This design was run with a modified .lib file in place of the original IHP SG13G2 PDK's. Gate delays, capacitances and power were changed (see the excerpt below), so these are not the results of the original IHP SG13G2. The PDK's .lef, .gds and wire RC files are unchanged.

===== config.mk =====
export PLATFORM = ihp-sg13g2
export DESIGN_NAME = gcd_method_flat
export DESIGN_NICKNAME = d
export VERILOG_FILES = /design/src/rtl/gcd_method_pkg.sv /design/src/rtl/gcd_method_if.sv /design/src/rtl/gcd_method_step.sv /design/src/rtl/gcd_method.sv /design/src/flat_wrapper.sv
export SDC_FILE = /design/constraint.sdc
export NUM_CORES = 1
export LEC_CHECK = 0
export ABC_CLOCK_PERIOD_IN_PS = 5750
export BUFFER_PORTS_ARGS = -buffer_cell sg13g2_buf_4
export CELL_PAD_IN_SITES_DETAIL_PLACEMENT = 1
export CELL_PAD_IN_SITES_GLOBAL_PLACEMENT = 2
export CORE_MARGIN = 20
export CORE_UTILIZATION = 39
export CTS_BUF_LIST = sg13g2_buf_4 sg13g2_buf_8
export CTS_CLUSTER_DIAMETER = 60
export DETAILED_ROUTE_END_ITERATION = 7
export GPL_ROUTABILITY_DRIVEN = 0
export LIB_FILES = /design/modified/sg13g2_stdcell_typ_1p20V_25C.lib
export PLACE_DENSITY_LB_ADDON = 0.1
export SYNTH_ARGS = -nofsm -noshare
export SYNTH_HDL_FRONTEND = slang
export SYNTH_SLANG_ARGS = --single-unit

===== constraint.sdc =====
create_clock -name clk -period 5.75 [get_ports clk]
set_input_delay 0.575 -clock clk [delete_from_list [all_inputs] [get_ports clk]]
set_output_delay 0.575 -clock clk [all_outputs]
set_load 0.01 [all_outputs]

===== src/rtl/gcd_method_pkg.sv =====
// gcd_method shared definitions
// FSM state encoding and default sizing
package gcd_method_pkg;

  typedef enum logic [1:0] {
    ST_INIT = 2'd0,
    ST_IDLE = 2'd1,
    ST_CALC = 2'd2,
    ST_DONE = 2'd3
  } state_t;

  localparam int DEF_WIDTH    = 32;
  localparam int DEF_MAX_ITER = 1024;
  localparam int DEF_CNT_W    = 16;

endpackage


===== src/rtl/gcd_method_if.sv =====
// gcd method-call bus
// caller drives req/args, callee answers busy/result
interface gcd_method_if
  import gcd_method_pkg::*;
#(
  parameter int WIDTH = DEF_WIDTH,
  parameter int CNT_W = DEF_CNT_W
);

  logic [WIDTH-1:0] gcd_a;
  logic [WIDTH-1:0] gcd_b;
  logic             gcd_req;
  logic             gcd_busy;
  logic [WIDTH-1:0] gcd_return;
  logic             gcd_error;
  logic [CNT_W-1:0] gcd_cycles;

  modport master (
    output gcd_a,
    output gcd_b,
    output gcd_req,
    input  gcd_busy,
    input  gcd_return,
    input  gcd_error,
    input  gcd_cycles
  );

  modport slave (
    input  gcd_a,
    input  gcd_b,
    input  gcd_req,
    output gcd_busy,
    output gcd_return,
    output gcd_error,
    output gcd_cycles
  );

endinterface


===== src/rtl/gcd_method_step.sv =====
// one subtraction step of Euclid's algorithm
// larger operand is always the minuend, so no underflow
module gcd_step #(
  parameter int WIDTH = 32
) (
  input  logic [WIDTH-1:0] x_i,
  input  logic [WIDTH-1:0] y_i,
  output logic [WIDTH-1:0] next_x_o,
  output logic [WIDTH-1:0] next_y_o,
  output logic             finished_o,
  output logic [WIDTH-1:0] result_o
);

  logic x_zero;
  logic y_zero;
  logic x_gt_y;

  assign x_zero = (x_i == '0);
  assign y_zero = (y_i == '0);
  assign x_gt_y = (x_i > y_i);

  // terminal cases: a zero operand or equal operands
  always_comb begin
    finished_o = x_zero | y_zero | (x_i == y_i);
    result_o   = x_zero ? y_i : x_i;
  end

  // reduce the larger operand by the smaller one
  always_comb begin
    next_x_o = x_i;
    next_y_o = y_i;
    if (x_gt_y) begin
      next_x_o = x_i - y_i;
    end else begin
      next_y_o = y_i - x_i;
    end
  end

endmodule


===== src/rtl/gcd_method.sv =====
// gcd method-call responder
// iterative subtraction with a step budget and error flag
module gcd_method
  import gcd_method_pkg::*;
#(
  parameter int WIDTH    = DEF_WIDTH,
  parameter int MAX_ITER = DEF_MAX_ITER,
  parameter int CNT_W    = DEF_CNT_W
) (
  input logic         clk,
  input logic         reset,
  gcd_method_if.slave bus
);

  state_t           state_q, state_d;
  logic [WIDTH-1:0] x_q, x_d;
  logic [WIDTH-1:0] y_q, y_d;
  logic [CNT_W-1:0] cnt_q, cnt_d;
  logic             busy_q, busy_d;
  logic [WIDTH-1:0] ret_q, ret_d;
  logic             err_q, err_d;
  logic [CNT_W-1:0] cyc_q, cyc_d;

  logic [WIDTH-1:0] nx;
  logic [WIDTH-1:0] ny;
  logic             fin;
  logic [WIDTH-1:0] res;
  logic             budget_hit;

  gcd_step #(
    .WIDTH (WIDTH)
  ) u_step (
    .x_i        (x_q),
    .y_i        (y_q),
    .next_x_o   (nx),
    .next_y_o   (ny),
    .finished_o (fin),
    .result_o   (res)
  );

  assign budget_hit = (cnt_q == CNT_W'(MAX_ITER));

  // state and datapath registers; busy reads high while in reset
  always_ff @(posedge clk or posedge reset) begin
    if (reset) begin
      state_q <= ST_INIT;
      x_q     <= '0;
      y_q     <= '0;
      cnt_q   <= '0;
      busy_q  <= 1'b1;
      ret_q   <= '0;
      err_q   <= 1'b0;
      cyc_q   <= '0;
    end else begin
      state_q <= state_d;
      x_q     <= x_d;
      y_q     <= y_d;
      cnt_q   <= cnt_d;
      busy_q  <= busy_d;
      ret_q   <= ret_d;
      err_q   <= err_d;
      cyc_q   <= cyc_d;
    end
  end

  // call sequencing: accept, iterate, publish, wait for req release
  always_comb begin
    state_d = state_q;
    x_d     = x_q;
    y_d     = y_q;
    cnt_d   = cnt_q;
    busy_d  = busy_q;
    ret_d   = ret_q;
    err_d   = err_q;
    cyc_d   = cyc_q;
    unique case (state_q)
      ST_INIT: begin
        busy_d  = 1'b0;
        state_d = ST_IDLE;
      end
      ST_IDLE: begin
        if (bus.gcd_req) begin
          x_d     = bus.gcd_a;
          y_d     = bus.gcd_b;
          cnt_d   = '0;
          busy_d  = 1'b1;
          err_d   = 1'b0;
          state_d = ST_CALC;
        end
      end
      ST_CALC: begin
        if (fin) begin
          ret_d   = res;
          cyc_d   = cnt_q;
          busy_d  = 1'b0;
          state_d = ST_DONE;
        end else if (budget_hit) begin
          ret_d   = '0;
          err_d   = 1'b1;
          cyc_d   = cnt_q;
          busy_d  = 1'b0;
          state_d = ST_DONE;
        end else begin
          x_d   = nx;
          y_d   = ny;
          cnt_d = cnt_q + 1'b1;
        end
      end
      ST_DONE: begin
        if (!bus.gcd_req) begin
          state_d = ST_IDLE;
        end
      end
      default: begin
        state_d = ST_INIT;
      end
    endcase
  end

  assign bus.gcd_busy   = busy_q;
  assign bus.gcd_return = ret_q;
  assign bus.gcd_error  = err_q;
  assign bus.gcd_cycles = cyc_q;

endmodule


===== src/flat_wrapper.sv =====
// flat-port wrapper written by rule: the top's interface ports become plain ports
module gcd_method_flat import gcd_method_pkg::*;
#(
  parameter int WIDTH    = DEF_WIDTH,
  parameter int MAX_ITER = DEF_MAX_ITER,
  parameter int CNT_W    = DEF_CNT_W
)
  (clk, reset, bus_gcd_a, bus_gcd_b, bus_gcd_req, bus_gcd_busy, bus_gcd_return, bus_gcd_error, bus_gcd_cycles);
  gcd_method_if #(.WIDTH(WIDTH), .CNT_W(CNT_W)) bus_i ();
  input logic clk;
  input logic reset;
  input wire logic [$bits(bus_i.gcd_a)-1:0] bus_gcd_a;
  input wire logic [$bits(bus_i.gcd_b)-1:0] bus_gcd_b;
  input wire logic [$bits(bus_i.gcd_req)-1:0] bus_gcd_req;
  output wire logic [$bits(bus_i.gcd_busy)-1:0] bus_gcd_busy;
  output wire logic [$bits(bus_i.gcd_return)-1:0] bus_gcd_return;
  output wire logic [$bits(bus_i.gcd_error)-1:0] bus_gcd_error;
  output wire logic [$bits(bus_i.gcd_cycles)-1:0] bus_gcd_cycles;
  assign bus_i.gcd_a = bus_gcd_a;
  assign bus_i.gcd_b = bus_gcd_b;
  assign bus_i.gcd_req = bus_gcd_req;
  assign bus_gcd_busy = bus_i.gcd_busy;
  assign bus_gcd_return = bus_i.gcd_return;
  assign bus_gcd_error = bus_i.gcd_error;
  assign bus_gcd_cycles = bus_i.gcd_cycles;
  gcd_method #(.WIDTH(WIDTH), .MAX_ITER(MAX_ITER), .CNT_W(CNT_W)) u_core (.clk(clk), .reset(reset), .bus(bus_i));
endmodule

===== ihp-sg13g2_excerpts/config.mk =====
# From ihp-sg13g2/config.mk (excerpt)
# The design's config.mk overrides what is set with ?=.
export DONT_USE_CELLS += \
sg13g2_lgcp_1 \
sg13g2_sighold \
sg13g2_slgcp_1 \
sg13g2_dfrbp_2
export CORE_MARGIN ?= 17.5
export PLACE_DENSITY ?= 0.65
export MIN_ROUTING_LAYER    ?= Metal2
export MAX_ROUTING_LAYER    ?= Metal5

===== ihp-sg13g2_excerpts/tech.lef =====
# From ihp-sg13g2/lef/sg13g2_tech.lef (excerpt)
LAYER Metal2
  TYPE ROUTING ;
  DIRECTION VERTICAL ;
  PITCH 0.48 ;
  WIDTH 0.20 ;
END Metal2
LAYER Metal3
  TYPE ROUTING ;
  DIRECTION HORIZONTAL ;
  PITCH 0.42 ;
  WIDTH 0.20 ;
END Metal3
LAYER Metal4
  TYPE ROUTING ;
  DIRECTION VERTICAL ;
  PITCH 0.48 ;
  WIDTH 0.20 ;
END Metal4
LAYER Metal5
  TYPE ROUTING ;
  DIRECTION HORIZONTAL ;
  PITCH 0.42 ;
  WIDTH 0.20 ;
END Metal5
# From ihp-sg13g2/lef/sg13g2_stdcell.lef (excerpt)
SITE CoreSite
  CLASS CORE ;
  SIZE 0.48 BY 3.78 ;
END CoreSite

===== ihp-sg13g2_excerpts/setRC.tcl =====
# From ihp-sg13g2/setRC.tcl (excerpt)
# kohm/um and pF/um, for estimates until the routed wires are extracted.
set_layer_rc -layer Metal2 -resistance 2.53519E-03 -capacitance 1.69121E-04
set_layer_rc -layer Metal3 -resistance 1.54329E-03 -capacitance 1.82832E-04
set_layer_rc -layer Metal4 -resistance 6.31424E-04 -capacitance 1.66454E-04
set_layer_rc -layer Metal5 -resistance 6.84051E-04 -capacitance 8.57431E-05
set_wire_rc -signal -resistance 2.07259E-03 -capacitance 1.73072E-04
set_wire_rc -clock -resistance 2.48603E-03 -capacitance 1.44812E-04

===== ihp-sg13g2_excerpts/modified/cells.lib =====
/* Modified .lib (not the original IHP SG13G2 values) */
/* An excerpt, not the whole library; the values are the modified ones that the flow read. Cells:
   for some kinds of gate, the type with the most instances after synthesis (run 1). It also covers
   part of the worst setup path after synthesis (run 1). Some of that path's arcs have their delay
   table, with only the index points near the path's slews and loads. Where several tables fit an
   arc's edges, the slowest sets its delay; tables that set no delay on this path are left out.
   Further tables are examples, with their first few index points only. Everything else is left out.
   */
/* /design/modified/sg13g2_stdcell_typ_1p20V_25C.lib (modified) */
library (sg13g2_stdcell_typ_1p20V_25C) {
  delay_model : table_lookup;
  capacitive_load_unit (1,pf);
  leakage_power_unit : "1pW";
  time_unit : "1ns";
  voltage_unit : "1V";
  input_threshold_pct_fall : 50;
  input_threshold_pct_rise : 50;
  nom_voltage : 1.2;
  output_threshold_pct_fall : 50;
  output_threshold_pct_rise : 50;
  slew_lower_threshold_pct_fall : 20;
  slew_lower_threshold_pct_rise : 20;
  slew_upper_threshold_pct_fall : 80;
  slew_upper_threshold_pct_rise : 80;
  power_lut_template (POWER_7x7ds1) {
    variable_1 : input_transition_time;
    variable_2 : total_output_net_capacitance;
  }
  lu_table_template (TIMING_DELAY_7x7ds1) {
    variable_1 : input_net_transition;
    variable_2 : total_output_net_capacitance;
  }
  power_lut_template (passive_POWER_7x1ds1) {
    variable_1 : input_transition_time;
  }
  cell (sg13g2_a21oi_1) {
    area : 9.072;
    cell_leakage_power : 90.4368;
    pin (Y) {
      direction : "output";
      function : "!((A1*A2)+B1)";
    }
    pin (A1) {
      direction : "input";
      capacitance : 0.00349615;
      rise_capacitance : 0.00346367;
      fall_capacitance : 0.00352863;
    }
    pin (A2) {
      direction : "input";
      capacitance : 0.00353741;
      rise_capacitance : 0.00359115;
      fall_capacitance : 0.00348367;
    }
    pin (B1) {
      direction : "input";
      capacitance : 0.00333882;
      rise_capacitance : 0.00342061;
      fall_capacitance : 0.00325704;
    }
  }
  cell (sg13g2_a22oi_1) {
    area : 10.8486;
    pin (Y) {
      direction : "output";
      function : "!((A1*A2)+(B1*B2))";
      timing () {
        related_pin : "A1";
        timing_sense : negative_unate;
        timing_type : combinational;
        when : "(A2 * B1)";
        cell_fall (TIMING_DELAY_7x7ds1) {
          index_1 ("0.174, 0.3294");
          index_2 ("0.001, 0.0234");
          values ( \
            "0.109007, 0.247604", \
            "0.141435, 0.315063" \
          );
        }
      }
    }
    pin (A1) {
      direction : "input";
      capacitance : 0.00360019;
      rise_capacitance : 0.00357346;
      fall_capacitance : 0.00362691;
    }
    pin (A2) {
      direction : "input";
      capacitance : 0.003591;
      rise_capacitance : 0.00365059;
      fall_capacitance : 0.00353142;
    }
    pin (B1) {
      direction : "input";
      capacitance : 0.00352393;
      rise_capacitance : 0.00368306;
      fall_capacitance : 0.00336481;
    }
    pin (B2) {
      direction : "input";
      capacitance : 0.00349785;
      rise_capacitance : 0.0035714;
      fall_capacitance : 0.00342432;
    }
  }
  cell (sg13g2_and2_1) {
    area : 9.072;
    cell_leakage_power : 165.132;
    pin (X) {
      direction : "output";
      function : "(A*B)";
    }
    pin (A) {
      direction : "input";
      capacitance : 0.00343246;
      rise_capacitance : 0.0034349;
      fall_capacitance : 0.00343;
    }
    pin (B) {
      direction : "input";
      capacitance : 0.00342376;
      rise_capacitance : 0.00349583;
      fall_capacitance : 0.0033517;
    }
  }
  cell (sg13g2_and2_2) {
    area : 10.8864;
    pin (X) {
      direction : "output";
      function : "(A*B)";
      timing () {
        related_pin : "A";
        timing_sense : positive_unate;
        timing_type : combinational;
        cell_rise (TIMING_DELAY_7x7ds1) {
          index_1 ("0.0966, 0.174, 0.3294");
          index_2 ("0.001, 0.0468");
          values ( \
            "0.127917, 0.212879", \
            "0.156024, 0.243042", \
            "0.197045, 0.288209" \
          );
        }
      }
    }
    pin (A) {
      direction : "input";
      capacitance : 0.00342716;
      rise_capacitance : 0.00343256;
      fall_capacitance : 0.00342175;
    }
    pin (B) {
      direction : "input";
      capacitance : 0.00344685;
      rise_capacitance : 0.0035254;
      fall_capacitance : 0.00336829;
    }
  }
  cell (sg13g2_buf_1) {
    area : 7.2576;
    cell_leakage_power : 122.452;
    pin (X) {
      direction : "output";
      function : "A";
    }
    pin (A) {
      direction : "input";
      capacitance : 0.00224076;
      rise_capacitance : 0.0022698;
      fall_capacitance : 0.00221171;
    }
  }
  cell (sg13g2_buf_16) {
    area : 45.36;
    pin (X) {
      direction : "output";
      function : "A";
      timing () {
        related_pin : "A";
        timing_sense : positive_unate;
        timing_type : combinational;
        cell_fall (TIMING_DELAY_7x7ds1) {
          index_1 ("0.0186, 0.0966");
          index_2 ("0.001, 0.3744");
          values ( \
            "0.0681727, 0.139925", \
            "0.10817, 0.181319" \
          );
        }
      }
    }
    pin (A) {
      direction : "input";
      capacitance : 0.0168794;
      rise_capacitance : 0.0171624;
      fall_capacitance : 0.0165964;
    }
  }
  cell (sg13g2_dfrbpq_1) {
    area : 48.9888;
    cell_leakage_power : 530.937;
    pin (Q) {
      direction : "output";
      function : "IQ";
      timing () {
        related_pin : "CLK";
        timing_sense : non_unate;
        timing_type : rising_edge;
        cell_fall (TIMING_DELAY_7x7ds1) {
          index_1 ("0.0186, 0.0966, 0.174");
          index_2 ("0.001, 0.0234");
          values ( \
            "0.171256, 0.232121", \
            "0.213002, 0.274007", \
            "0.241066, 0.302039" \
          );
        }
      }
    }
    pin (CLK) {
      direction : "input";
      capacitance : 0.00268659;
      rise_capacitance : 0.00288027;
      fall_capacitance : 0.00246063;
      internal_power () {
        rise_power (passive_POWER_7x1ds1) {
          index_1 ("0.0186, 0.0966, 0.174");
          values ( \
            "0.0132562, 0.0127926, 0.0128243" \
          );
        }
      }
    }
    pin (D) {
      direction : "input";
      capacitance : 0.00137703;
      rise_capacitance : 0.00136724;
      fall_capacitance : 0.00138683;
    }
    pin (RESET_B) {
      direction : "input";
      capacitance : 0.00493406;
      rise_capacitance : 0.00494369;
      fall_capacitance : 0.00492603;
    }
    ff (IQ,IQN) {
      clear : "RESET_B'";
      clocked_on : "CLK";
      next_state : "D";
    }
  }
  cell (sg13g2_inv_1) {
    area : 5.4432;
    cell_leakage_power : 42.8422;
    pin (Y) {
      direction : "output";
      function : "!(A)";
      timing () {
        related_pin : "A";
        timing_sense : negative_unate;
        timing_type : combinational;
        cell_rise (TIMING_DELAY_7x7ds1) {
          index_1 ("0.0186, 0.0966");
          index_2 ("0.001, 0.0234, 0.039");
          values ( \
            "0.0333148, 0.137533, 0.207582", \
            "0.0645301, 0.206354, 0.279194" \
          );
        }
      }
    }
    pin (A) {
      direction : "input";
      capacitance : 0.00295347;
      rise_capacitance : 0.00300678;
      fall_capacitance : 0.00290018;
    }
  }
  cell (sg13g2_mux2_1) {
    area : 18.144;
    cell_leakage_power : 214.315;
    pin (X) {
      direction : "output";
      function : "(!S*A0)+(S*A1)";
      timing () {
        related_pin : "A1";
        timing_sense : positive_unate;
        timing_type : combinational;
        cell_fall (TIMING_DELAY_7x7ds1) {
          index_1 ("0.0186, 0.0966, 0.174, 0.3294");
          index_2 ("0.001, 0.0234");
          values ( \
            "0.157129, 0.278264", \
            "0.208454, 0.331188", \
            "0.247372, 0.373549", \
            "0.305443, 0.440306" \
          );
        }
      }
    }
    pin (A0) {
      direction : "input";
      capacitance : 0.00297519;
      rise_capacitance : 0.00302062;
      fall_capacitance : 0.00292975;
    }
    pin (A1) {
      direction : "input";
      capacitance : 0.00308653;
      rise_capacitance : 0.00313178;
      fall_capacitance : 0.00304128;
    }
    pin (S) {
      direction : "input";
      capacitance : 0.00540383;
      rise_capacitance : 0.00545335;
      fall_capacitance : 0.00535431;
    }
  }
  cell (sg13g2_nand2_1) {
    area : 7.2576;
    cell_leakage_power : 115.369;
    pin (Y) {
      direction : "output";
      function : "!(A*B)";
    }
    pin (A) {
      direction : "input";
      capacitance : 0.00285707;
      rise_capacitance : 0.00289836;
      fall_capacitance : 0.00281578;
    }
    pin (B) {
      direction : "input";
      capacitance : 0.00294834;
      rise_capacitance : 0.00306507;
      fall_capacitance : 0.0028316;
    }
  }
  cell (sg13g2_nand3_1) {
    area : 9.072;
    pin (Y) {
      direction : "output";
      function : "!(A*B*C)";
      timing () {
        related_pin : "A";
        timing_sense : negative_unate;
        timing_type : combinational;
        cell_rise (TIMING_DELAY_7x7ds1) {
          index_1 ("0.0186, 0.0966");
          index_2 ("0.001, 0.0234, 0.039");
          values ( \
            "0.0445764, 0.155534, 0.230769", \
            "0.0857719, 0.23032, 0.307975" \
          );
        }
      }
    }
    pin (A) {
      direction : "input";
      capacitance : 0.00285097;
      rise_capacitance : 0.00288658;
      fall_capacitance : 0.00281536;
    }
    pin (B) {
      direction : "input";
      capacitance : 0.0029794;
      rise_capacitance : 0.00308376;
      fall_capacitance : 0.00287503;
    }
    pin (C) {
      direction : "input";
      capacitance : 0.00294938;
      rise_capacitance : 0.00306925;
      fall_capacitance : 0.00282951;
    }
  }
  cell (sg13g2_nor2_1) {
    area : 7.2576;
    cell_leakage_power : 110.288;
    pin (Y) {
      direction : "output";
      function : "!(A+B)";
      timing () {
        related_pin : "A";
        timing_sense : negative_unate;
        timing_type : combinational;
        cell_rise (TIMING_DELAY_7x7ds1) {
          index_1 ("0.0186, 0.0966, 0.174");
          index_2 ("0.001, 0.0234");
          values ( \
            "0.0503375, 0.2075", \
            "0.0787327, 0.244848", \
            "0.0941616, 0.277435" \
          );
        }
      }
    }
    pin (A) {
      direction : "input";
      capacitance : 0.00395288;
      rise_capacitance : 0.00391583;
      fall_capacitance : 0.00398993;
    }
    pin (B) {
      direction : "input";
      capacitance : 0.00379478;
      rise_capacitance : 0.0038906;
      fall_capacitance : 0.00369894;
    }
  }
  cell (sg13g2_o21ai_1) {
    area : 9.072;
    cell_leakage_power : 135.505;
    pin (Y) {
      direction : "output";
      function : "!((A1+A2)*B1)";
      timing () {
        related_pin : "A2";
        timing_sense : negative_unate;
        timing_type : combinational;
        cell_rise (TIMING_DELAY_7x7ds1) {
          index_1 ("0.0966, 0.174");
          index_2 ("0.001, 0.0234");
          values ( \
            "0.14591, 0.418307", \
            "0.18018, 0.47608" \
          );
        }
      }
      internal_power () {
        related_pin : "B1";
        rise_power (POWER_7x7ds1) {
          index_1 ("0.0186, 0.0966");
          index_2 ("0.001, 0.0234");
          values ( \
            "0.00170888, 0.00222709", \
            "0.00155412, 0.00198893" \
          );
        }
      }
    }
    pin (A1) {
      direction : "input";
      capacitance : 0.00343898;
      rise_capacitance : 0.00353346;
      fall_capacitance : 0.0033445;
    }
    pin (A2) {
      direction : "input";
      capacitance : 0.00340741;
      rise_capacitance : 0.00359809;
      fall_capacitance : 0.00321673;
    }
    pin (B1) {
      direction : "input";
      capacitance : 0.00327382;
      rise_capacitance : 0.00336561;
      fall_capacitance : 0.00318203;
    }
  }
  cell (sg13g2_or4_1) {
    area : 14.5152;
    cell_leakage_power : 152.654;
    pin (X) {
      direction : "output";
      function : "(A+B+C+D)";
      timing () {
        related_pin : "A";
        timing_sense : positive_unate;
        timing_type : combinational;
        cell_rise (TIMING_DELAY_7x7ds1) {
          index_1 ("0.0186, 0.0966, 0.174");
          index_2 ("0.001, 0.0234, 0.039");
          values ( \
            "0.068901, 0.139935, 0.185004", \
            "0.112843, 0.18372, 0.228804", \
            "0.143207, 0.215344, 0.260264" \
          );
        }
      }
    }
    pin (A) {
      direction : "input";
      capacitance : 0.00295015;
      rise_capacitance : 0.00296516;
      fall_capacitance : 0.00293514;
    }
    pin (B) {
      direction : "input";
      capacitance : 0.00284675;
      rise_capacitance : 0.00288676;
      fall_capacitance : 0.00280675;
    }
    pin (C) {
      direction : "input";
      capacitance : 0.0028094;
      rise_capacitance : 0.00286752;
      fall_capacitance : 0.0027513;
    }
    pin (D) {
      direction : "input";
      capacitance : 0.00271581;
      rise_capacitance : 0.00283469;
      fall_capacitance : 0.00259693;
    }
  }
  cell (sg13g2_xnor2_1) {
    area : 14.5152;
    cell_leakage_power : 149.971;
    pin (Y) {
      direction : "output";
      function : "!(A^B)";
      timing () {
        related_pin : "A";
        timing_sense : non_unate;
        timing_type : combinational;
        cell_rise (TIMING_DELAY_7x7ds1) {
          index_1 ("0.0186, 0.0966, 0.174");
          index_2 ("0.001, 0.0234, 0.039");
          values ( \
            "0.0652753, 0.223698, 0.331616", \
            "0.0983254, 0.2623, 0.370655", \
            "0.118857, 0.29564, 0.404932" \
          );
        }
      }
      internal_power () {
        related_pin : "B";
        rise_power (POWER_7x7ds1) {
          index_1 ("0.0186, 0.0966");
          index_2 ("0.001, 0.0234, 0.039");
          values ( \
            "0.0103411, 0.0102981, 0.0100635", \
            "0.00990271, 0.0101077, 0.0100579" \
          );
        }
      }
    }
    pin (A) {
      direction : "input";
      capacitance : 0.00550935;
      rise_capacitance : 0.00554188;
      fall_capacitance : 0.00547683;
    }
    pin (B) {
      direction : "input";
      capacitance : 0.00498654;
      rise_capacitance : 0.00500742;
      fall_capacitance : 0.00496567;
    }
  }
}

Results with the modified .lib:
# Use of the excerpt's cells after synthesis (run 1)
# synth_cells_by_type
lib_cell,n,total_area_um2
o21ai_1,168,1524.1
dfrbpq_1,132,6466.5
buf_1,103,747.5
nor2_1,96,696.7
a21oi_1,84,762.0
nand2_1,80,580.6
xnor2_1,78,1132.2
nand3_1,75,680.4
inv_1,60,326.6
a22oi_1,55,596.7
mux2_1,35,635.0
and2_1,18,163.3
or4_1,6,87.1
buf_16,1,45.4
and2_2,1,10.9
other types (19),331,3676.0
total,1323,18131.0

# Cell delays on the worst setup path before layout (run 1)
# Ideal clock, no wire load.
# synth_launch
path_type,register to register
launch_clk_at_ns,0.0000
# synth_arcs
lib_cell,pins,edge_in_out,input_slew_ns,output_load_pF,cell_delay_ns
dfrbpq_1,CLK->Q,rise->fall,0.0000,0.0166,0.2037
buf_16,A->X,fall->fall,0.0657,0.0242,0.0968
nand2b_2,A_N->Y,fall->fall,0.0239,0.0172,0.2152
o21ai_1,A2->Y,fall->rise,0.1175,0.0105,0.2732
a22oi_1,A1->Y,rise->fall,0.2462,0.0156,0.2247
a221oi_1,B1->Y,fall->rise,0.1701,0.0149,0.3061
o21ai_1,A1->Y,rise->fall,0.2860,0.0091,0.2566
and3_2,B->X,fall->fall,0.1716,0.0100,0.1725
a221oi_1,B2->Y,fall->rise,0.0396,0.0160,0.2810
and2_2,A->X,rise->rise,0.3002,0.0179,0.2226
buf_8,A->X,rise->rise,0.0685,0.0312,0.0994
nand3b_1,C->Y,rise->fall,0.0336,0.0030,0.1349
mux2_1,A1->X,fall->fall,0.0981,0.0028,0.2192
nand3_1,A->Y,fall->rise,0.0591,0.0014,0.0681
# synth_path_end
t_arrival_ns,2.7739
required_time_ns,5.6008
setup_slack_ns,2.8269

Results with the modified .lib:
==> metrics.txt, run 1 <==
total power 6.11 mW; Initial DRC Count 481; I/O pins 117; Tmin final 4.38 ns; Hold Path Class reg2reg; hold_sp u_core.bus.gcd_return[4]; fin crit share 76.2%; synthesized net count 1,390; Placed Cells 1,429; Critical Path Start Type register; sequential share of the synthesized area 35.7%; Internal Power 3.64 mW; clock power share 16.5%; synth cell count leaders o21ai_1 (168), dfrbpq_1 (132), buf_1 (103); worst vdd ir 0.00389 V; mapped cell area 18,100 sq um; CP required 5.92 ns; Final ANT Viol Nets 0; Inserted Diodes 0; Max Slew Vio Count 0; Util after Layout 45.5%; DIE HEIGHT 256 um; Register-to-Register Path Depth 13; Root Driver buf_8; RSZ-0062 raised after global routing false; Flop pwr share 35.3%; row cnt 56; Clock Latency Late Sink 0.33 ns; reg2reg setup slack 1.37 ns; Max Freq 228 MHz; Pwr per Cell Area 295 nW/um^2; Worst-path clk slew 0.03 ns; cell taking the most area after synthesis dfrbpq_1; WL/cell 34.1 um; most frequent cell after synthesis o21ai_1; setup slack at placement 1.37 ns; CTS Buffer Depth 3; final worst slack 1.37 ns; Final Non-Filler Cells 1,482; max-fanout violation count 1; largest cells by area after synthesis dfrbpq_1 (36%), o21ai_1 (8.4%), xnor2_1 (6.2%); vias in the first global route 10.6k; Final #Nets 1,547; CP Max Fanout 8; # setup viols final 0; Fin. Hold Viols 0; Design Area, Final 20,700 sq um; gr usage total 10.2%; first-pass GRT wire length 77,000 um; Comb power frac 48.2%; CP Capture Type register; Metal3 routed WL 23,200 um; critical path arrival 4.55 ns; Top FF cell, synth dfrbpq_1; post-DP HPWL 40,400 um; Sw Share 40.4%; GRT Residual Overflow 0; worst hold slack 0.347 ns; sum of negative setup slack 0 ns; detailed-route vias per instance 6.70; wire length on Metal2 26,500 um; worst r2r dst u_core.x_q[16]; YS warnings 1; post-CTS setup buffers 0; WL final 50,600 um; WS Path Type reg2reg; Hold Path Sink u_core.bus.gcd_return[4]; TritonCTS buffer count 49; top cell type's share of synthesized area 35.7%; Detailed Routing Iterations Pass 1 5; vias 9,928; Mapped Cells 1,323; Pleak 2030 nW; Max-Cap Viols 0; tap cells 0; DP Area 19,600 sq um; FF+latch count, synth 132; Metal4 Routed Length 840 um; IO buf count 116; initial antenna violation count 0; die width 256 um; Final Skew 0.00988 ns; core area 45,500 sq um; CTS tree built; slew margin rel. 68.4%; Reg-to-Reg Start u_core.x_q[24]; largest net degree at the start of global routing 17; # clock sinks 132; CTS Hold Bufs 0; Syn Area/Cell 13.7 sq um; post-route DRC violation count 0; violations in the final reports fanout limit; Die Area 65,300 sq um; quantity of gates resized following cts 0; P_sw 2.47 mW; count of cell types in the netlist 34; WHS Path Cells 1; status finished with violations; P&R area growth vs syn 14.3%; Tightest Pin Transition 0.793 ns; CTS H-tree depth 5; Initial Util 39.8%; share of cells above drive strength 1 11.5%
-- cells in the final DEF, fill, tap and decap left out, types with 43 or more instances in the layout --
cell type and n:
o21ai_1 168, xnor2_1 78, nand2b_1 49, buf_8 49, inv_1 64, nor2_1 96
dfrbpq_1 132, a22oi_1 55, buf_4 116, buf_1 127, nor3_1 46, nand2_1 80
a21o_1 43, nand3_1 75, a21oi_1 84
-- metal layers --
metal / up-vias / share of wire, % / GRT usage (%)
Metal1: 5042 / - / -
Metal3: 135 / 46 / 16.5
Metal5: - / 0 / 0
Metal4: 0 / 1.7 / 0.0533
Metal2: 4751 / 52 / 24.9
-- power by group through the flow --
| stage | clock [mW] | combinational [mW] | sequential, mW |
|---|---|---|---|
| after floorplan | 0 | 2.43 | 1.94 |
| after global placement | 0 | 2.88 | 2.16 |
| after detailed placement | 0 | 2.90 | 2.17 |
| after CTS | 1.02 | 2.93 | 2.15 |
| after global routing | 1.06 | 3.25 | 2.19 |
| final | 1.01 | 2.95 | 2.16 |
-- state kept, by name, summed over array words and instances (netlist names) --
signal                 count
u_core.bus.gcd_busy        1
u_core.bus.gcd_error       1
u_core.state_q             2
u_core.x_q                32
u_core.cnt_q              16
u_core.y_q                32
u_core.bus.gcd_cycles     16
u_core.bus.gcd_return     32
-- cell families (layout without fill, tap and decap cells) --
kind of cell	count (synthesis)	in the layout	share of synthesized area [%]
AND/OR/NAND/NOR	497	497	24.6
AO/OA/AOI/OAI	367	367	20.3
buffers and inverters	197	356	8.34
flip-flops	132	132	35.7
XOR/XNOR	95	95	7.61
multiplexers	35	35	3.50
-- how the worst max path moves through the flow --
stage | slack (ns) | end | cells after the start | start
CTS | 1.36 | u_core.x_q[7] | 14 | u_core.x_q[0]
floorplan | 1.36 | u_core.bus.gcd_busy | 1 | reset
global placement | 1.58 | u_core.x_q[7] | 14 | u_core.x_q[0]
global route | 0.99 | u_core.x_q[7] | 14 | u_core.x_q[5]
detailed placement | 1.37 | u_core.x_q[16] | 14 | u_core.x_q[0]
finish | 1.37 | u_core.x_q[16] | 13 | u_core.x_q[24]
-- worst max-delay path, stage by stage, from the launching register on --
cell and delay (ns):
dfrbpq_1 0.31, nand2b_1 0.30, nand4_1 0.54, or4_1 0.42, nor4_2 0.41, nor3_1 0.29, nor2_1 0.49, a21oi_1 0.30
buf_1 0.27, buf_1 0.25, buf_1 0.22, buf_1 0.19, o21ai_1 0.12, a22oi_1 0.11
-- final cells by class --
class                   instances  area [sq um]
fillers                      3208         24800
clock inverters                 4          21.8
flip-flops and latches        132          6470
repair buffers                243          2610
multi-input cells             994         10200
inverters                      60           327
clock buffers                  49          1160
Power figures use the tool's default switching activity.
==> run 2, diff against run 1 <==
--- a/config.mk
+++ b/config.mk
@@ -5,7 +5,7 @@
 export SDC_FILE = /design/constraint.sdc
 export NUM_CORES = 1
 export LEC_CHECK = 0
-export ABC_CLOCK_PERIOD_IN_PS = 5750
+export ABC_CLOCK_PERIOD_IN_PS = 4400
 export BUFFER_PORTS_ARGS = -buffer_cell sg13g2_buf_4
 export CELL_PAD_IN_SITES_DETAIL_PLACEMENT = 1
 export CELL_PAD_IN_SITES_GLOBAL_PLACEMENT = 2
==> constraint.sdc (replaced) <==
create_clock -name clk -period 4.4 [get_ports clk]
set_input_delay 0.44 -clock clk [delete_from_list [all_inputs] [get_ports clk]]
set_output_delay 0.44 -clock clk [all_outputs]
set_load 0.01 [all_outputs]
Results with the modified .lib:
==> metrics.txt, run 2 (synthesized netlist as in run 1, its figures left out) <==
CP Capture Type register; total power 8.07 mW (+32%); hold_sp u_core.bus.gcd_return[4]; Fin. Hold Viols 0 (unchanged); most common cell after layout, fill and taps aside o21ai_1; GRT Residual Overflow 0 (unchanged); WHS Path Cells 1 (unchanged); Internal Power 4.81 mW (+32%); WL/cell 33.8 um (-0.98%); # setup viols final 0 (unchanged); fin crit share 91.4% (+15 points); CTS tree built; status finished with violations; violations in the final reports fanout limit; Sw Share 40.4% (+0.059 points); vias 10.1k (+1.2%); Root Driver buf_8; sum of negative setup slack 0 ns (unchanged); worst vdd ir 0.00433 V (+11%); filler cell count 3,281 (+2.3%); Die Area 65,300 sq um (unchanged); Hold Path Class reg2reg; die width 256 um (unchanged); quantity of gates resized following cts 0 (unchanged); CTS Buffer Depth 3 (unchanged); TritonCTS buffer count 49 (unchanged); tap cells 0 (unchanged); critical path arrival 4.20 ns (-0.35 ns); Pwr per Cell Area 386 nW/um^2 (+31%); WL final 50,800 um (+0.35%); slew margin rel. 74.6% (+6.2 points); worst r2r dst u_core.y_q[18]; max-fanout violation count 1 (unchanged); post-DP HPWL 40,600 um (+0.49%); IO buf count 116 (unchanged); Register-to-Register Path Depth 13 (unchanged); post-route DRC violation count 0 (unchanged); Reg-to-Reg Start u_core.x_q[0]; Detailed Routing Iterations Pass 1 4 (-1); Clock Latency Late Sink 0.34 ns (about the same); Initial Util 39.8% (unchanged); clock power share 16.5% (about the same); setup slack at placement 0.465 ns (-0.905 ns); Hold Path Sink u_core.bus.gcd_return[4]; P&R area growth vs syn 15.3%; detailed-route vias per instance 6.69 (-0.12%); Max Slew Vio Count 0 (unchanged); CTS H-tree depth 5 (unchanged); CP Max Fanout 8 (unchanged); I/O pins 117 (unchanged); Max-Cap Viols 0 (unchanged); RSZ-0062 raised after global routing false; # clock sinks 132 (unchanged); vias in the first global route 10.8k (+2.0%); Design Area, Final 20,900 sq um (+0.81%); Critical Path Start Type register; gr usage total 10.3% (+0.11 points); Final ANT Viol Nets 0 (unchanged); Pleak 2000 nW (-1.6%); DIE HEIGHT 256 um (unchanged); Initial DRC Count 491 (+2.1%); largest net degree at the start of global routing 17 (unchanged); reg2reg setup slack 0.38 ns (-0.99 ns); P_sw 3.26 mW (+32%); core area 45,500 sq um (unchanged); Final Skew 0.0101 ns (+0.000253 ns); Tightest Pin Transition 0.637 ns (-0.157 ns); initial antenna violation count 0 (unchanged); share of cells above drive strength 1 11.7% (+0.18 points); commonest cells after routing, fill and taps aside o21ai_1 (168), buf_1 (142), dfrbpq_1 (132), buf_4 (116), nor2_1 (96); final worst slack 0.376 ns (-0.993 ns); Flop pwr share 34.9% (-0.4 points); WS Path Type reg2reg; post-CTS setup buffers 0 (unchanged); Max Freq 249 MHz (+8.9%); Worst-path clk slew 0.03 ns (about the same); Inserted Diodes 0 (unchanged); first-pass GRT wire length 77,900 um (+1.2%); row cnt 56 (unchanged); Comb power frac 48.6% (+0.4 points); CTS Hold Bufs 0 (unchanged); Tmin final 4.02 ns (-0.357 ns); CP required 4.58 ns (-1.34 ns); Final #Nets 1,567 (+1.3%); Util after Layout 45.9% (+0.37 points); DP Area 19,700 sq um (+0.86%)
run 2: cell types whose count changed in the layout (fill, tap and decap cells not counted):
cell	previous run	this run
buf_8	49	50
buf_1	127	142
buf_2	0	4
run 2: layout make-up:
cell class,instances,area (sq um),share of cell area (%)
Multi-Input combinational cell,994,10200,48.6
Inverter,60,327,1.56
Clock buffer,49,1160,5.53
Sequential cell,132,6470,30.9
Clock inverter,4,21.8,0.104
Timing Repair Buffer,263,2770,13.3
run 2: worst max-delay path by stage:
| stage | from | endpoint | slack (ns) | depth (start not counted) |
|---|---|---|---|---|
| final | u_core.x_q[0] | u_core.y_q[18] | 0.38 | 13 |
| after global routing | u_core.x_q[0] | u_core.y_q[21] | 0.02 | 12 |
| after CTS | u_core.x_q[0] | u_core.y_q[18] | 0.43 | 13 |
| after detailed placement | u_core.x_q[0] | u_core.y_q[18] | 0.47 | 13 |
| after global placement | u_core.x_q[0] | u_core.y_q[0] | 0.70 | 12 |
| after floorplan | reset | u_core.bus.gcd_busy | 0.14 | 1 |
run 2: routing by layer:
layer	routed length [um]	track usage, %	share of wire [%]	vias up
Metal5	14	0	0.028	-
Metal4	1060	0.0466	2.1	2
Metal3	23300	16.9	46	145
Metal2	26400	25.0	52	4823
Metal1	-	-	-	5080
run 2: power groups by stage:
| stage | logic (mW) | clock network, mW | registers, mW |
|---|---|---|---|
| after global placement | 3.83 | 0 | 2.83 |
| after global routing | 4.32 | 1.40 | 2.86 |
| after detailed placement | 3.86 | 0 | 2.83 |
| after floorplan | 3.17 | 0 | 2.54 |
| final | 3.92 | 1.33 | 2.82 |
| after CTS | 3.89 | 1.34 | 2.82 |
run 2: critical path: stages, from the launching register on:
cell and delay, ns:
dfrbpq_1 0.29, nand2b_2 0.34, o21ai_1 0.35, a22oi_1 0.32, a221oi_1 0.46, o21ai_1 0.34, and3_2 0.21, a221oi_1 0.34
and2_2 0.31, buf_1 0.19, buf_1 0.18, buf_1 0.21, o21ai_1 0.17, a22oi_1 0.14
run 2: through the flow:
stage / instances / hold WS (ns)
finish: 1502 / 0.348
global route: 1502 / 0.356
CTS: 1502 / 0.352
detailed placement: 1449 / 0.344
global placement: 1449 / 0.341
floorplan: 1323 / 0.358
==> run 3, diff against run 2 <==
--- a/config.mk
+++ b/config.mk
@@ -7,16 +7,16 @@
 export LEC_CHECK = 0
 export ABC_CLOCK_PERIOD_IN_PS = 4400
 export BUFFER_PORTS_ARGS = -buffer_cell sg13g2_buf_4
-export CELL_PAD_IN_SITES_DETAIL_PLACEMENT = 1
-export CELL_PAD_IN_SITES_GLOBAL_PLACEMENT = 2
+export CELL_PAD_IN_SITES_DETAIL_PLACEMENT = 0
+export CELL_PAD_IN_SITES_GLOBAL_PLACEMENT = 1
 export CORE_MARGIN = 20
-export CORE_UTILIZATION = 39
+export CORE_UTILIZATION = 40
 export CTS_BUF_LIST = sg13g2_buf_4 sg13g2_buf_8
 export CTS_CLUSTER_DIAMETER = 60
 export DETAILED_ROUTE_END_ITERATION = 7
 export GPL_ROUTABILITY_DRIVEN = 0
 export LIB_FILES = /design/modified/sg13g2_stdcell_typ_1p20V_25C.lib
-export PLACE_DENSITY_LB_ADDON = 0.1
+export PLACE_DENSITY = 0.82
 export SYNTH_ARGS = -nofsm -noshare
 export SYNTH_HDL_FRONTEND = slang
 export SYNTH_SLANG_ARGS = --single-unit
Results with the modified .lib:
==> metrics.txt, run 3 (synthesized netlist as in run 1, its figures left out) <==
Metal4 Routed Length 1920 um (+82%); RSZ-0062 raised after global routing false; Die Area 64,000 sq um (-2.1%); post-DP HPWL 36,500 um (-10%); CP Max Fanout 8 (unchanged); IO buf count 116 (unchanged); gr usage total 9.27% (-0.99 points); WS Path Type reg2reg; Clock Latency Late Sink 0.34 ns (about the same); core area 44,200 sq um (-2.9%); GRT Residual Overflow 0 (unchanged); Internal Power 4.78 mW (-0.62%); CP Capture Type register; initial antenna violation count 0 (unchanged); Initial Util 41.0% (+1.2 points); Final #Nets 1,554 (-0.83%); Detailed Routing Iterations Pass 1 4 (unchanged); row cnt 55 (-1.8%); Root Driver buf_8; slew margin rel. 66.9% (-7.7 points); CP most frequent cell o21ai_1; reg2reg setup slack 0.33 ns (-0.05 ns); first-pass GRT wire length 70,000 um (-10%); Pwr per Cell Area 381 nW/um^2 (-1.3%); Flop pwr share 35.3% (+0.4 points); max-fanout violation count 1 (unchanged); worst vdd ir 0.0106 V (+150%); vias in the first global route 9,899 (-8.1%); Worst Setup SP u_core.x_q[3]; Fin. Hold Viols 0 (unchanged); P_sw 3.14 mW (-3.6%); Tightest Pin Transition 0.830 ns (+0.194 ns); violations in the final reports fanout limit; most common cell after layout, fill and taps aside o21ai_1; clock power share 16.6% (about the same); Critical Path Start Type register; WL final 45,500 um (-10%); # setup viols final 0 (unchanged); post-CTS setup buffers 0 (unchanged); Reg-to-Reg Start u_core.x_q[3]; Worst setup endpoint u_core.y_q[25]; share of cells above drive strength 1 11.5% (-0.17 points); Worst-path clk slew 0.03 ns (about the same); P&R area growth vs syn 14.6%; final worst slack 0.326 ns (-0.0502 ns); Final Skew 0.0142 ns (+0.00410 ns); Inserted Diodes 0 (unchanged); Critical path buffers and inverters 0 (-3); CP required 4.58 ns (about the same); DIE HEIGHT 253 um (-1.1%); CTS Hold Bufs 0 (unchanged); fin crit share 92.6% (+1.1 points); die width 253 um (-1.1%); CTS Buffer Depth 3 (unchanged); sum of negative setup slack 0 ns (unchanged); Max-Cap Viols 0 (unchanged); quantity of gates resized following cts 0 (unchanged); CP max stage delay 0.71 ns (+0.25 ns); TritonCTS buffer count 49 (unchanged); WL/cell 30.5 um (-9.6%); largest net degree at the start of global routing 17 (unchanged); CTS H-tree depth 5 (unchanged); status finished with violations; detailed-route vias per instance 6.73 (+0.65%); critical path arrival 4.25 ns (+0.05 ns); # clock sinks 132 (unchanged); Tmin final 4.07 ns (+0.0502 ns); I/O pins 117 (unchanged); vias 10.0k (-0.22%); Final ANT Viol Nets 0 (unchanged); Max Slew Vio Count 0 (unchanged); commonest cells after routing, fill and taps aside o21ai_1 (168), buf_1 (133), dfrbpq_1 (132), buf_4 (116), nor2_1 (96); wire length on Metal2 23,500 um (-11%); tap cells 0 (unchanged); Hold Path Class reg2reg; setup slack at placement 0.442 ns (-0.0231 ns); Max Freq 245 MHz (-1.2%); cell chain of the critical path nand2b_1 > o21ai_1 > a221oi_1 > o21ai_1 > nand4_1 > a21oi_1 > nor3_1 > o21ai_1 > mux2_1 > o21ai_1 > o21ai_1; CTS tree built; worst r2r dst u_core.y_q[25]; post-route DRC violation count 0 (unchanged); Register-to-Register Path Depth 11 (-2); Pleak 2090 nW (+4.6%); Sw Share 39.7% (-0.73 points); Largest delay share family, worst path compound AO/OA/AOI/OAI gates; Metal3 routed WL 20,000 um (-14%); Comb power frac 48.1% (-0.5 points); Initial DRC Count 594 (+21%); Worst path depth 11 (-2); highest-delay cell along the critical path o21ai_1
-- run 3: cell count changes in the layout (fill, tap and decap cells not counted), sizes merged --
cell  before  now
buf      312  299
-- run 3: worst min path at each step --
stage / startpoint / to / slack, ns / cells past startpoint
detailed placement: u_core.bus.gcd_return[10] / u_core.bus.gcd_return[10] / 0.34 / 1
global placement: u_core.bus.gcd_return[7] / u_core.bus.gcd_return[7] / 0.34 / 1
finish: u_core.bus.gcd_return[20] / u_core.bus.gcd_return[20] / 0.35 / 1
CTS: u_core.bus.gcd_return[10] / u_core.bus.gcd_return[10] / 0.35 / 1
global route: u_core.bus.gcd_return[11] / u_core.bus.gcd_return[11] / 0.36 / 1
floorplan: u_core.bus.gcd_return[0] / u_core.bus.gcd_return[0] / 0.36 / 1
-- run 3: cell type report --
cell class	instances	area (sq um)
timing repair buffer	250	2660
sequential	132	6470
inverter	60	327
multi-input combinational	994	10200
fill	2679	23400
clock inverter	4	21.8
clock buffer	49	1160
-- run 3: routing by layer --
layer   track usage, %  share of wire [%]  up-vias
Metal1               -                  -     5053
Metal2            22.9                 52     4684
Metal3            14.8                 44      289
Metal4           0.325                4.2        2
Metal5               0              0.031        -
-- run 3: power groups by stage --
stage | registers, mW | clock network [mW] | logic, mW
floorplan | 2.54 | 0 | 3.17
global placement | 2.80 | 0 | 3.68
detailed placement | 2.81 | 0 | 3.72
CTS | 2.79 | 1.32 | 3.74
global route | 2.84 | 1.37 | 4.17
finish | 2.80 | 1.32 | 3.81
-- run 3: metrics by stage --
stage          utilization, %  hold slack [ns]  total power [mW]  std cells  instance area (sq um)
6_report                 47.0            0.350              7.92       1489                  20800
3_5_place_dp             44.4            0.344              6.53       1436                  19600
3_3_place_gp             44.4            0.342              6.48       1436                  19600
2_1_floorplan               -            0.358              5.72       1323                  18100
5_1_grt                  47.0            0.361              8.38       1489                  20800
4_1_cts                  47.0            0.353              7.85       1489                  20800
